===== config.mk =====
export PLATFORM = asap7
export DESIGN_NAME = interp_out_formatter
export DESIGN_NICKNAME = d
export VERILOG_FILES = /design/src/rtl/interp_out_formatter.sv
export SDC_FILE = /design/constraint.sdc
export NUM_CORES = 1
export LEC_CHECK = 0
export BUFFER_PORTS_ARGS = -buffer_cell BUFx2_ASAP7_75t_R
export CAP_MARGIN = 20
export CORE_MARGIN = 3
export CORE_UTILIZATION = 50
export CORNER = BC
export DETAILED_ROUTE_END_ITERATION = 12
export PLACE_DENSITY = 0.71
export SETUP_SLACK_MARGIN = 20.0
export SYNTH_ARGS = -nofsm -noshare
export SYNTH_HDL_FRONTEND = slang
export SYNTH_SLANG_ARGS = --single-unit

===== constraint.sdc =====
# times in ps, capacitances in fF
create_clock -name clk -period 600 [get_ports clk]
set_input_delay 30 -clock clk [delete_from_list [all_inputs] [get_ports clk]]
set_output_delay 30 -clock clk [all_outputs]
set_load 10 [all_outputs]

===== src/rtl/interp_out_formatter.sv =====
// Rounds, shifts and saturates fast-rate interpolator samples to the DAC width,
// then buffers them in a show-ahead FIFO with valid/ready and drop/saturation stats.
module interp_out_formatter #(
  parameter int IN_W  = 20,
  parameter int OUT_W = 12,
  parameter int SHIFT = 8,
  parameter int DEPTH = 4
) (
  input  logic                        clk,
  input  logic                        rst_n,
  input  logic                        in_valid,
  input  logic [IN_W-1:0]             in_data,
  output logic                        out_valid,
  output logic [OUT_W-1:0]            out_data,
  input  logic                        out_ready,
  output logic [$clog2(DEPTH):0]      fifo_level,
  output logic                        sat_flag,
  output logic [15:0]                 sat_count,
  output logic                        ovf_flag,
  output logic [15:0]                 ovf_count,
  input  logic                        clr_stats
);

  localparam int AW   = $clog2(DEPTH);
  localparam int R1_W = IN_W + 1 - SHIFT;
  localparam logic [IN_W:0]    RND     = (IN_W+1)'(1) << (SHIFT-1);
  localparam logic [OUT_W-1:0] OUT_MAX = {1'b0, {(OUT_W-1){1'b1}}};
  localparam logic [OUT_W-1:0] OUT_MIN = {1'b1, {(OUT_W-1){1'b0}}};
  localparam logic [15:0]      CNT_MAX = 16'hFFFF;

  logic                    v1_q, v1_d, v2_q, v2_d;
  logic signed [R1_W-1:0]  r1_q, r1_d;
  logic [OUT_W-1:0]        r2_q, r2_d;
  logic [AW:0]             wr_ptr_q, wr_ptr_d, rd_ptr_q, rd_ptr_d;
  logic [OUT_W-1:0]        mem_q [DEPTH];
  logic [OUT_W-1:0]        mem_d [DEPTH];
  logic                    sat_flag_q, sat_flag_d, ovf_flag_q, ovf_flag_d;
  logic [15:0]             sat_count_q, sat_count_d, ovf_count_q, ovf_count_d;

  logic r1_oor, sat_event, fifo_full, fifo_empty, pop, push, drop;

  always_comb begin
    // Rounding add is done one bit wider than the input so it can never wrap.
    r1_d = R1_W'(($signed({in_data[IN_W-1], in_data}) + $signed(RND)) >>> SHIFT);
    v1_d = in_valid;

    r1_oor = !((&r1_q[R1_W-1:OUT_W-1]) || !(|r1_q[R1_W-1:OUT_W-1]));
    r2_d   = r1_oor ? (r1_q[R1_W-1] ? OUT_MIN : OUT_MAX) : r1_q[OUT_W-1:0];
    v2_d   = v1_q;
    sat_event = v1_q & r1_oor;

    fifo_empty = (wr_ptr_q == rd_ptr_q);
    fifo_full  = (wr_ptr_q[AW] != rd_ptr_q[AW]) &&
                 (wr_ptr_q[AW-1:0] == rd_ptr_q[AW-1:0]);
    pop  = !fifo_empty && out_ready;
    push = v2_q && (!fifo_full || pop);
    drop = v2_q && fifo_full && !pop;

    mem_d = mem_q;
    if (push) mem_d[wr_ptr_q[AW-1:0]] = r2_q;
    wr_ptr_d = push ? wr_ptr_q + 1'b1 : wr_ptr_q;
    rd_ptr_d = pop  ? rd_ptr_q + 1'b1 : rd_ptr_q;

    // A clear and an event in the same cycle leave the event recorded.
    sat_count_d = clr_stats ? 16'd0 : sat_count_q;
    if (sat_event && sat_count_d != CNT_MAX) sat_count_d = sat_count_d + 16'd1;
    sat_flag_d  = (clr_stats ? 1'b0 : sat_flag_q) | sat_event;

    ovf_count_d = clr_stats ? 16'd0 : ovf_count_q;
    if (drop && ovf_count_d != CNT_MAX) ovf_count_d = ovf_count_d + 16'd1;
    ovf_flag_d  = (clr_stats ? 1'b0 : ovf_flag_q) | drop;
  end

  always_ff @(posedge clk or negedge rst_n) begin
    if (!rst_n) begin
      v1_q        <= 1'b0;
      v2_q        <= 1'b0;
      r1_q        <= '0;
      r2_q        <= '0;
      wr_ptr_q    <= '0;
      rd_ptr_q    <= '0;
      mem_q       <= '{default: '0};
      sat_flag_q  <= 1'b0;
      ovf_flag_q  <= 1'b0;
      sat_count_q <= '0;
      ovf_count_q <= '0;
    end else begin
      v1_q        <= v1_d;
      v2_q        <= v2_d;
      r1_q        <= r1_d;
      r2_q        <= r2_d;
      wr_ptr_q    <= wr_ptr_d;
      rd_ptr_q    <= rd_ptr_d;
      mem_q       <= mem_d;
      sat_flag_q  <= sat_flag_d;
      ovf_flag_q  <= ovf_flag_d;
      sat_count_q <= sat_count_d;
      ovf_count_q <= ovf_count_d;
    end
  end

  assign out_valid  = !fifo_empty;
  assign out_data   = mem_q[rd_ptr_q[AW-1:0]];
  assign fifo_level = wr_ptr_q - rd_ptr_q;
  assign sat_flag   = sat_flag_q;
  assign sat_count  = sat_count_q;
  assign ovf_flag   = ovf_flag_q;
  assign ovf_count  = ovf_count_q;

endmodule

==> results of run 1 <==
worst paths after layout:
check	start	endpoint	slack, ps	cells after the start
min reg2reg	mem_q[31]$_DFFE_PN0P_	mem_q[31]$_DFFE_PN0P_	41	1
max in group asynchronous	rst_n	r2_q[6]$_DFF_PN0_	453	3
min	in_valid	v1_q$_DFF_PN0_	4	4
min in group asynchronous	rst_n	mem_q[46]$_DFFE_PN0P_	8	2
max	rd_ptr_q[0]$_DFFE_PN0P_	fifo_level[1]	264	5
max reg2reg	rd_ptr_q[1]$_DFFE_PN0P_	mem_q[5]$_DFFE_PN0P_	308	6
worst register-to-register path, stage by stage (launching register included):
cell and delay (ps):
DFFASRHQNx1 39, BUFx3 37, XNOR2x2 53, AND4x1 46
NOR3x2 52, NAND2x1 32, OA21x2 18
routing by layer:
| metal | track usage | part of all wire | vias up |
|---|---|---|---|
| M3 | 0.114 | 0.51 | 267 |
| M4 | 0.0253 | 0.10 | 60 |
| M5 | 0.0177 | 0.027 | 0 |
| M1 | - | - | 2122 |
| M7 | 0 | 0 | - |
| M6 | 0 | 0 | 0 |
| M2 | 0.118 | 0.36 | 3142 |
cells by family (layout without fill, tap and decap cells):
family,count (synthesis),in the layout,synth area share
simple gates,187,187,0.208
flops,115,115,0.498
compound gates,104,104,0.132
buf+inv,99,208,0.0629
xor+xnor,43,43,0.0799
fa+ha+maj,12,12,0.0188
other cells,1,115,0.000500
area by class of cell:
class	count	area share
clock buffer	28	0.0506
sequential	115	0.410
tap	96	0.0263
tie	115	0.0473
timing repair buffer	108	0.0743
multi-input combinational	346	0.361
clock inverter	1	0.000686
inverter	71	0.0292
cells in the final DEF, fill, tap and decap left out, drive strengths merged, types with 10 or more instances in the layout:
master	synthesis	final
OA211	16	16
INV	71	72
AND2	41	41
TIEHI	1	115
NOR2	21	21
AOI21	37	37
DFFASRHQN	115	115
AND3	13	13
OR2	28	28
NAND2	35	35
XOR2	10	10
XNOR2	33	33
AO21	17	17
MAJ	11	11
OR3	15	15
OR4	12	12
BUF	28	136
OAI21	18	18
OA21	13	13
stage by stage:
| step | hold WS (ps) | cell area (um^2) |
|---|---|---|
| finish | 4.42 | 106 |
| global placement | 31.3 | 98.0 |
| detailed placement | 31.4 | 98.0 |
| global route | 0.471 | 106 |
| CTS | 0.0684 | 106 |
| floorplan | 13.1 | 92.5 |
sequential cells by signal, summed over array words and instances (netlist names):
| name | cells |
|---|---|
| mem_q | 48 |
| ovf_count | 16 |
| sat_count | 16 |
| r1_q | 13 |
| r2_q | 12 |
| rd_ptr_q | 3 |
| wr_ptr_q | 3 |
| ovf_flag | 1 |
| sat_flag | 1 |
| v1_q | 1 |
| v2_q | 1 |
power by group through the flow:
stage | combinational (mW) | sequential (mW) | clock [mW]
finish | 0.631 | 0.414 | 0.361
global route | 0.658 | 0.419 | 0.374
CTS | 0.637 | 0.414 | 0.364
detailed placement | 0.629 | 0.419 | 0
global placement | 0.625 | 0.417 | 0
floorplan | 0.558 | 0.404 | 0
repair_timing:
| item | 4_1_cts | 5_1_grt |
|---|---|---|
| setup buffers | 0 | 0 |
| hold buffers | 38 | 1 |
| hold endpoints to repair | 26 | 1 |
| setup endpoints to repair | 0 | 0 |
Yosys cell counts, drive strengths merged (11+ instances only):
cell | number | area share
AOI21 | 37 | 0.049
BUF | 28 | 0.027
OA211 | 16 | 0.021
OA21 | 13 | 0.015
DFFASRHQN | 115 | 0.50
OR2 | 28 | 0.029
INV | 71 | 0.035
OAI21 | 18 | 0.024
MAJ | 11 | 0.016
AO21 | 17 | 0.017
AND3 | 13 | 0.013
OR3 | 15 | 0.017
NOR2 | 21 | 0.021
NAND2 | 35 | 0.035
XNOR2 | 33 | 0.062
OR4 | 12 | 0.015
AND2 | 41 | 0.041
==> out/results.ini, run 1 <==
[sta]
final.setup_skew_ps = 3.02
worstMarginPinSlew_ps = 174
period_needed_ps = 336
maxClockFrequency_ghz = 2.97
worst_slew_margin_rel = 0.457
setup-violations-final = 0
drv_slew = 0
rsz0062_at_grt = false
tns_ps = 0
hold_viol = 0
setup_slack_ps = 264
period_share = 0.560

[critical_path]
crit_buf_inv = 3
path_class = register to output pin
crit_fanout = 16
required_ps = 570
crit_path_cell_trace = INVx1 -> NAND2x1 -> FAx1 -> INVx1 -> BUFx2
crit_family = buffers and inverters
crit_top_cell = INVx1
crit_path_top_delay_cell = DFFASRHQNx1
start_kind = register
critPathMaxStageDelay_ps = 79
cp.arrival_ps = 306
endpoint_kind = output pin

[placed_design]
dpl_worst_slack_ps = 310
routabilityCongestion = 0.542
dp.cells = 812
numPortBuffers = 67
post-dp-hpwl_mm = 1.18

[clock_network]
cts.sinks = 115
clkTransAtPathRegs_ps = 10
root_buffer = BUFx4
htreeDepth = 4
worstSkewPairLatency_ps = 60
cts-resized-gates = 0
cts_buffers = 17
clockBufferDepth = 2
cts_tree = built

[routing]
vias = 5591
m4_length_um = 169
remaining_drc_errors = 0
dr.first_iter.drc_count = 80
ant_nets = 0
wl_per_cell_um = 1.89
route.m3.wl_um = 855
dr.pass1.iters = 3
wl_mm = 1.66
routed_via_density = 6.35
wl_m2_um = 591

[layout]
multi_input_area_um2 = 38.4
antenna_cells = 0
nFillCells = 885
final_util = 0.622
final_cells = 880
syn_to_final_growth_pct = 21.4
drive_gt1_frac = 0.379
seqCellArea_um2 = 43.6
final_nets = 800

[synth]
synth_cell_types = 38
syn_inst = 561
ys_seq_area_frac = 0.498
async_reset_ff_frac = 1.00
synth_seq_cells = 115
avgSynthCellArea_um2 = 0.156
synth_ff_type = DFFASRHQNx1
synth_area_um2 = 87.6
ys_warn_count = 1

[global_routing]
grt_pass1_vias = 5196
gr-total-overflow = 0
grt_pass1_wl_mm = 2.67
grt_usage = 0.0564
grt_max_degree = 70

[power]
p_sw_frac = 0.395
intPower_mw = 0.851
combinationalPowerShare = 0.449
p_sw_mw = 0.555
ir_drop_v = 0.00413
total_power_mw = 1.41
p_clk_frac = 0.257
p_leak_nw = 54.7
pwr-share-seq = 0.295
p_per_area_nw_per_um2 = 13200

[floorplanning]
die_x_um = 19.2
core-area_um2 = 171
initial_utilization = 0.513
die_h_um = 19.2
row_count = 48
die_area_um2 = 370
io_pins = 75

[run_status]
status = completed

[run]
cap_violations = 0

[min_path]
hp-class = input port to register

Power figures use the tool's default switching activity.
==> run 2: changes to the inputs <==
==> constraint.sdc (replaced) <==
# times in ps, capacitances in fF
create_clock -name clk -period 320 [get_ports clk]
set_input_delay 16 -clock clk [delete_from_list [all_inputs] [get_ports clk]]
set_output_delay 16 -clock clk [all_outputs]
set_load 10 [all_outputs]
==> run 2 against run 1 <==
Net effect: sequential share of layout area shrank 0.54 points; hold slack lost 0.25 ps; combinational power rose by 90%; clock-buffer cell count down 3; critical endpoint is now fifo_level[2]; cell count increased by 2.4%; utilization rose by 0.84 points; register-to-register slack got worse by 240 ps; highest routed layer unchanged.
==> out/results.ini, run 2 (synthesis gave the netlist of run 1 again) <==
[layout]
final_nets = 819  ; was 800
final_cells = 901  ; was 880
largest_reg_flops = 48  ; unchanged
drive_gt1_frac = 0.398  ; was 0.379
nFillCells = 878  ; was 885
syn_to_final_growth_pct = 23.0  ; was 21.4%
final_cell_mix = BUFx2, DFFASRHQNx1, TIEHIx1  ; was DFFASRHQNx1, TIEHIx1, BUFx2
regMostFlops = mem_q  ; unchanged
antenna_cells = 0  ; unchanged
final_common_cell = BUFx2
stdcell_area_um2 = 108  ; was 106 um^2

[power]
total_power_mw = 2.63  ; was 1.41 mW
p_sw_frac = 0.404  ; was 0.395
combinationalPowerShare = 0.457  ; was 0.449
pwr-share-seq = 0.291  ; was 0.295
p_sw_mw = 1.06  ; was 0.555 mW
p_leak_nw = 55.5  ; was 54.7 nW
ir_drop_v = 0.00735  ; was 0.00413 V
intPower_mw = 1.57  ; was 0.851 mW
p_clk_frac = 0.251  ; was 0.257
p_per_area_nw_per_um2 = 24400  ; was 13200 nW/um^2

[floorplanning]
io_pins = 75  ; unchanged
initial_utilization = 0.513  ; unchanged
die_h_um = 19.2  ; unchanged
die_x_um = 19.2  ; unchanged
die_area_um2 = 370  ; unchanged
core-area_um2 = 171  ; unchanged
row_count = 48  ; unchanged

[routing]
m4_length_um = 170  ; was 169 um
dr.pass1.iters = 4  ; was 3
vias = 5668  ; was 5591
wl_mm = 1.68  ; was 1.66 mm
routed_via_density = 6.29  ; was 6.35
dr.first_iter.drc_count = 70  ; was 80
remaining_drc_errors = 0  ; unchanged
route.m3.wl_um = 860  ; was 855 um
wl_m2_um = 595  ; was 591 um
wl_per_cell_um = 1.87  ; was 1.89 um
ant_nets = 0  ; unchanged

[sta]
setup_slack_ps = 37.4  ; was 264 ps
period_share = 0.883
setup-violations-final = 0  ; unchanged
final.setup_skew_ps = 3.29  ; was 3.02 ps
worst_slew_margin_rel = 0.546  ; was 0.457
maxClockFrequency_ghz = 3.54
hold_viol = 0  ; unchanged
rsz0062_at_grt = false  ; unchanged
period_needed_ps = 283
drv_slew = 0  ; unchanged
tns_ps = 0  ; unchanged
worstMarginPinSlew_ps = 145  ; was 174 ps

[critical_path]
crit_buf_inv = 3  ; unchanged
critPathMaxStageDelay_ps = 52  ; was 79 ps
path_class = register to output pin  ; unchanged
start_kind = register  ; unchanged
cp.arrival_ps = 267  ; was 306 ps
crit_fanout = 16  ; unchanged
crit_path_top_delay_cell = DFFASRHQNx1  ; unchanged
crit_family = buffers and inverters  ; unchanged
crit_path_cell_trace = BUFx3 -> INVx2 -> NAND2x1 -> FAx1 -> XOR2x2 -> BUFx2  ; was INVx1 -> NAND2x1 -> FAx1 -> INVx1 -> BUFx2
required_ps = 304  ; was 570 ps
endpoint_kind = output pin  ; unchanged

[placed_design]
numPortBuffers = 67  ; unchanged
routabilityCongestion = 0.531  ; was 0.542
dpl_worst_slack_ps = 64.6  ; was 310 ps
place_area_um2 = 98.3  ; was 98.0 um^2
post-dp-hpwl_mm = 1.20  ; was 1.18 mm
dp.cells = 815  ; was 812

[global_routing]
grt_max_degree = 86  ; was 70
grt_pass1_wl_mm = 2.72  ; was 2.67 mm
gr-total-overflow = 0  ; unchanged
grt_pass1_vias = 5370  ; was 5196
grt_usage = 0.0570  ; was 0.0564

[clock_network]
htreeDepth = 4  ; unchanged
clkTransAtPathRegs_ps = 10  ; about the same
post-cts-setup-buffers = 0  ; unchanged
root_buffer = BUFx4  ; unchanged
worstSkewPairLatency_ps = 61  ; was 60 ps
cts_buffers = 17  ; unchanged
cts.sinks = 115  ; unchanged
cts_tree = built  ; unchanged
clockBufferDepth = 2  ; unchanged

[run_status]
status = completed  ; unchanged

[min_path]
hp-class = input port to register  ; unchanged

[run]
cap_violations = 0  ; unchanged

-- run 2: cell types whose count changed in the layout (fill, tap and decap cells not counted), sizes merged --
| cell | delta |
|---|---|
| BUF | +16 |
| INV | +5 |
-- run 2: repair_timing --
item	4_1_cts	5_1_grt
setup endpoints to repair	14	0
hold buffers	54	1
endpoints found under the hold margin	55	2
gates resized for setup	2	0
-- run 2: layout make-up --
type | count | area, um^2 | share of cell area
tap | 96 | 2.80 | 0.0260
timing repair buffer | 127 | 9.39 | 0.0872
sequential | 115 | 43.6 | 0.405
inverter | 71 | 3.13 | 0.0291
tie | 115 | 5.03 | 0.0467
clock buffer | 25 | 4.90 | 0.0455
multi-input combinational | 346 | 38.4 | 0.357
clock inverter | 6 | 0.467 | 0.00433
-- run 2: final timing paths --
| path | start | endpoint | slack (ps) | cells after the start |
|---|---|---|---|---|
| max | rd_ptr_q[0]$_DFFE_PN0P_ | fifo_level[2] | 37 | 6 |
| min | in_data[10] | r1_q[3]$_DFF_PN0_ | 4 | 5 |
| max reg2reg | wr_ptr_q[0]$_DFFE_PN0P_ | mem_q[5]$_DFFE_PN0P_ | 66 | 5 |
| min reg2reg | mem_q[32]$_DFFE_PN0P_ | mem_q[32]$_DFFE_PN0P_ | 41 | 1 |
| max in group asynchronous | rst_n | v1_q$_DFF_PN0_ | 259 | 5 |
| min in group asynchronous | rst_n | mem_q[34]$_DFFE_PN0P_ | 9 | 5 |
-- run 2: tightest hold or removal path, delay by kind of cell --
kind                   cells  cell delay, ps
buffers and inverters      3              36
XOR/XNOR                   1              17
AND/OR/NAND/NOR            1               7
-- run 2: per-layer routing --
layer,track usage,up-vias,part of all wire
M1,-,2163,-
M2,0.115,3194,0.35
M3,0.118,255,0.51
M4,0.0270,56,0.10
M5,0.0181,0,0.033
M6,0,0,0
M7,0,-,0
-- run 2: through the flow --
| stage | util | hold slack [ps] |
|---|---|---|
| 5_1_grt | 0.631 | 1.10 |
| 6_report | 0.631 | 4.17 |
| 2_1_floorplan | - | -0.903 |
| 4_1_cts | 0.630 | 1.61 |
| 3_5_place_dp | 0.576 | 17.2 |
| 3_3_place_gp | 0.576 | 17.3 |
-- run 2: power groups by stage --
stage | clock network [mW] | registers [mW] | logic [mW]
after floorplan | 0 | 0.757 | 1.05
after global placement | 0 | 0.774 | 1.18
after detailed placement | 0 | 0.777 | 1.19
after CTS | 0.667 | 0.768 | 1.21
after global routing | 0.688 | 0.776 | 1.26
final | 0.662 | 0.767 | 1.20
==> run 3: changes to the inputs <==
--- a/config.mk
+++ b/config.mk
@@ -8,10 +8,9 @@
 export BUFFER_PORTS_ARGS = -buffer_cell BUFx2_ASAP7_75t_R
 export CAP_MARGIN = 20
 export CORE_MARGIN = 3
-export CORE_UTILIZATION = 50
+export CORE_UTILIZATION = 37
 export CORNER = BC
 export DETAILED_ROUTE_END_ITERATION = 12
-export PLACE_DENSITY = 0.71
 export SETUP_SLACK_MARGIN = 20.0
 export SYNTH_ARGS = -nofsm -noshare
 export SYNTH_HDL_FRONTEND = slang
==> run 3 against run 2 <==
Net effect: utilization shrank 16 points; maximum frequency is 0.38% higher; largest cell class unchanged; global-route usage fell by 0.82 points; sequential share of layout area fell by 0.27 points; worst setup slack improved by 1.1 ps; critical path depth shrank 1; non-clock buffer count is 3 higher; first-iteration DRC count is 1.4% lower; clock-buffer cell count fell by 1.
==> out/results.ini, run 3 (synthesis gave the netlist of run 1 again) <==
[routing]
wl_mm = 1.81  ; was 1.68 mm
ant_nets = 0  ; unchanged
remaining_drc_errors = 0  ; unchanged
vias = 5798  ; was 5668
dr.pass1.iters = 4  ; unchanged
wl_per_cell_um = 1.97  ; was 1.87 um
routed_via_density = 6.31  ; was 6.29
dr.first_iter.drc_count = 69  ; was 70

[layout]
final_nets = 822  ; was 819
drive_gt1_frac = 0.398  ; about the same
final_cell_mix = BUFx2, DFFASRHQNx1, TIEHIx1  ; unchanged
final_util = 0.468  ; was 0.631
antenna_cells = 0  ; unchanged
final_cells = 919  ; was 901
syn_to_final_growth_pct = 23.8  ; was 23.0%
stdcell_area_um2 = 108  ; about the same
largest_reg_flops = 48  ; unchanged
regMostFlops = mem_q  ; unchanged
final_common_cell = BUFx2  ; unchanged

[placed_design]
numPortBuffers = 67  ; unchanged
place_area_um2 = 99.0  ; was 98.3 um^2
dp.cells = 833  ; was 815
post-dp-hpwl_mm = 1.30  ; was 1.20 mm
dpl_worst_slack_ps = 65.9  ; was 64.6 ps
routabilityCongestion = 0.528  ; was 0.531

[sta]
fin_hold_ws_ps = 1.78  ; was 4.17 ps
setup-violations-final = 0  ; unchanged
worst_slew_margin_rel = 0.340  ; was 0.546
final.setup_skew_ps = 12.3  ; was 3.29 ps
setup_slack_ps = 38.4  ; was 37.4 ps
tns_ps = 0  ; unchanged
period_needed_ps = 282  ; was 283 ps
period_share = 0.880  ; was 0.883
worstMarginPinSlew_ps = 211  ; was 145 ps
rsz0062_at_grt = false  ; unchanged
drv_slew = 0  ; unchanged
maxClockFrequency_ghz = 3.55  ; was 3.54 GHz
hold_viol = 0  ; unchanged

[power]
ir_drop_v = 0.00851  ; was 0.00735 V
p_per_area_nw_per_um2 = 24400  ; about the same
total_power_mw = 2.65  ; was 2.63 mW
p_leak_nw = 55.7  ; was 55.5 nW

[clock_network]
clockBufferDepth = 2  ; unchanged
htreeDepth = 4  ; unchanged
worstSkewPairLatency_ps = 68  ; was 61 ps
clkTransAtPathRegs_ps = 11  ; was 10 ps
cts_buffers = 17  ; unchanged
cts.sinks = 115  ; unchanged
post-cts-setup-buffers = 0  ; unchanged
cts_tree = built  ; unchanged
root_buffer = BUFx4  ; unchanged

[floorplanning]
die_x_um = 21.4  ; was 19.2 um
row_count = 56  ; was 48
die_area_um2 = 457  ; was 370 um^2
core-area_um2 = 232  ; was 171 um^2
io_pins = 75  ; unchanged
die_h_um = 21.4  ; was 19.2 um
initial_utilization = 0.378  ; was 0.513

[global_routing]
grt_usage = 0.0488  ; was 0.0570
grt_max_degree = 49  ; was 86
grt_pass1_vias = 5530  ; was 5370
gr-total-overflow = 0  ; unchanged
grt_pass1_wl_mm = 2.88  ; was 2.72 mm

[critical_path]
path_class = register to output pin  ; unchanged
required_ps = 304  ; about the same
crit_fanout = 39  ; was 16
cp.arrival_ps = 266  ; was 267 ps
start_kind = register  ; unchanged
endpoint_kind = output pin  ; unchanged

[min_path]
hp-class = input port to async pin  ; was input port to register

[run]
cap_violations = 0  ; unchanged

[run_status]
status = completed  ; unchanged

run 3: timing repair:
item / 4_1_cts / 5_1_grt
endpoints found under the setup margin: 12 / 11
gates resized for setup: 1 / 1
hold buffers: 54 / 2
hold endpoints to repair: 72 / 3
run 3: final timing paths:
kind	cells after the start	start	to	slack [ps]
setup / recovery	5	rd_ptr_q[1]$_DFFE_PN0P_	out_data[8]	38
hold / removal	3	rst_n	rd_ptr_q[0]$_DFFE_PN0P_	2
setup reg to reg	5	ovf_count[2]$_DFF_PN0_	ovf_count[7]$_DFF_PN0_	58
hold reg to reg	1	mem_q[24]$_DFFE_PN0P_	mem_q[24]$_DFFE_PN0P_	41
max in group asynchronous	4	rst_n	mem_q[13]$_DFFE_PN0P_	206
min in group clk	5	in_data[8]	r1_q[1]$_DFF_PN0_	3
run 3: final cells by class:
class                      count  area, um^2
tie                          115        5.03
timing repair buffer         130        9.70
tap                          112        3.27
clock buffer                  24        4.83
inverter                      71        3.13
fill                        1178         123
clock inverter                 6       0.481
multi-input combinational    346        38.4
sequential                   115        43.6
run 3: critical path, stage by stage, from the launching register on:
cell         delay, ps
DFFASRHQNx1         45
BUFx3               43
INVx3               35
OAI21x1             15
AO21x1              18
BUFx2               27
run 3: per-layer routing:
metal / up-vias / wire length (um) / track usage
M5: 0 / 52 / 0.0148
M1: 2167 / - / -
M7: - / 0 / 0
M4: 61 / 152 / 0.0211
M6: 0 / 0 / 0
M2: 3318 / 632 / 0.0958
M3: 252 / 978 / 0.105
run 3: report_power, final:
| group | leakage, nW | switching [mW] | internal (mW) |
|---|---|---|---|
| registers | 13.3 | 0.106 | 0.661 |
| logic | 37.5 | 0.737 | 0.480 |
| clock network | 4.92 | 0.230 | 0.434 |
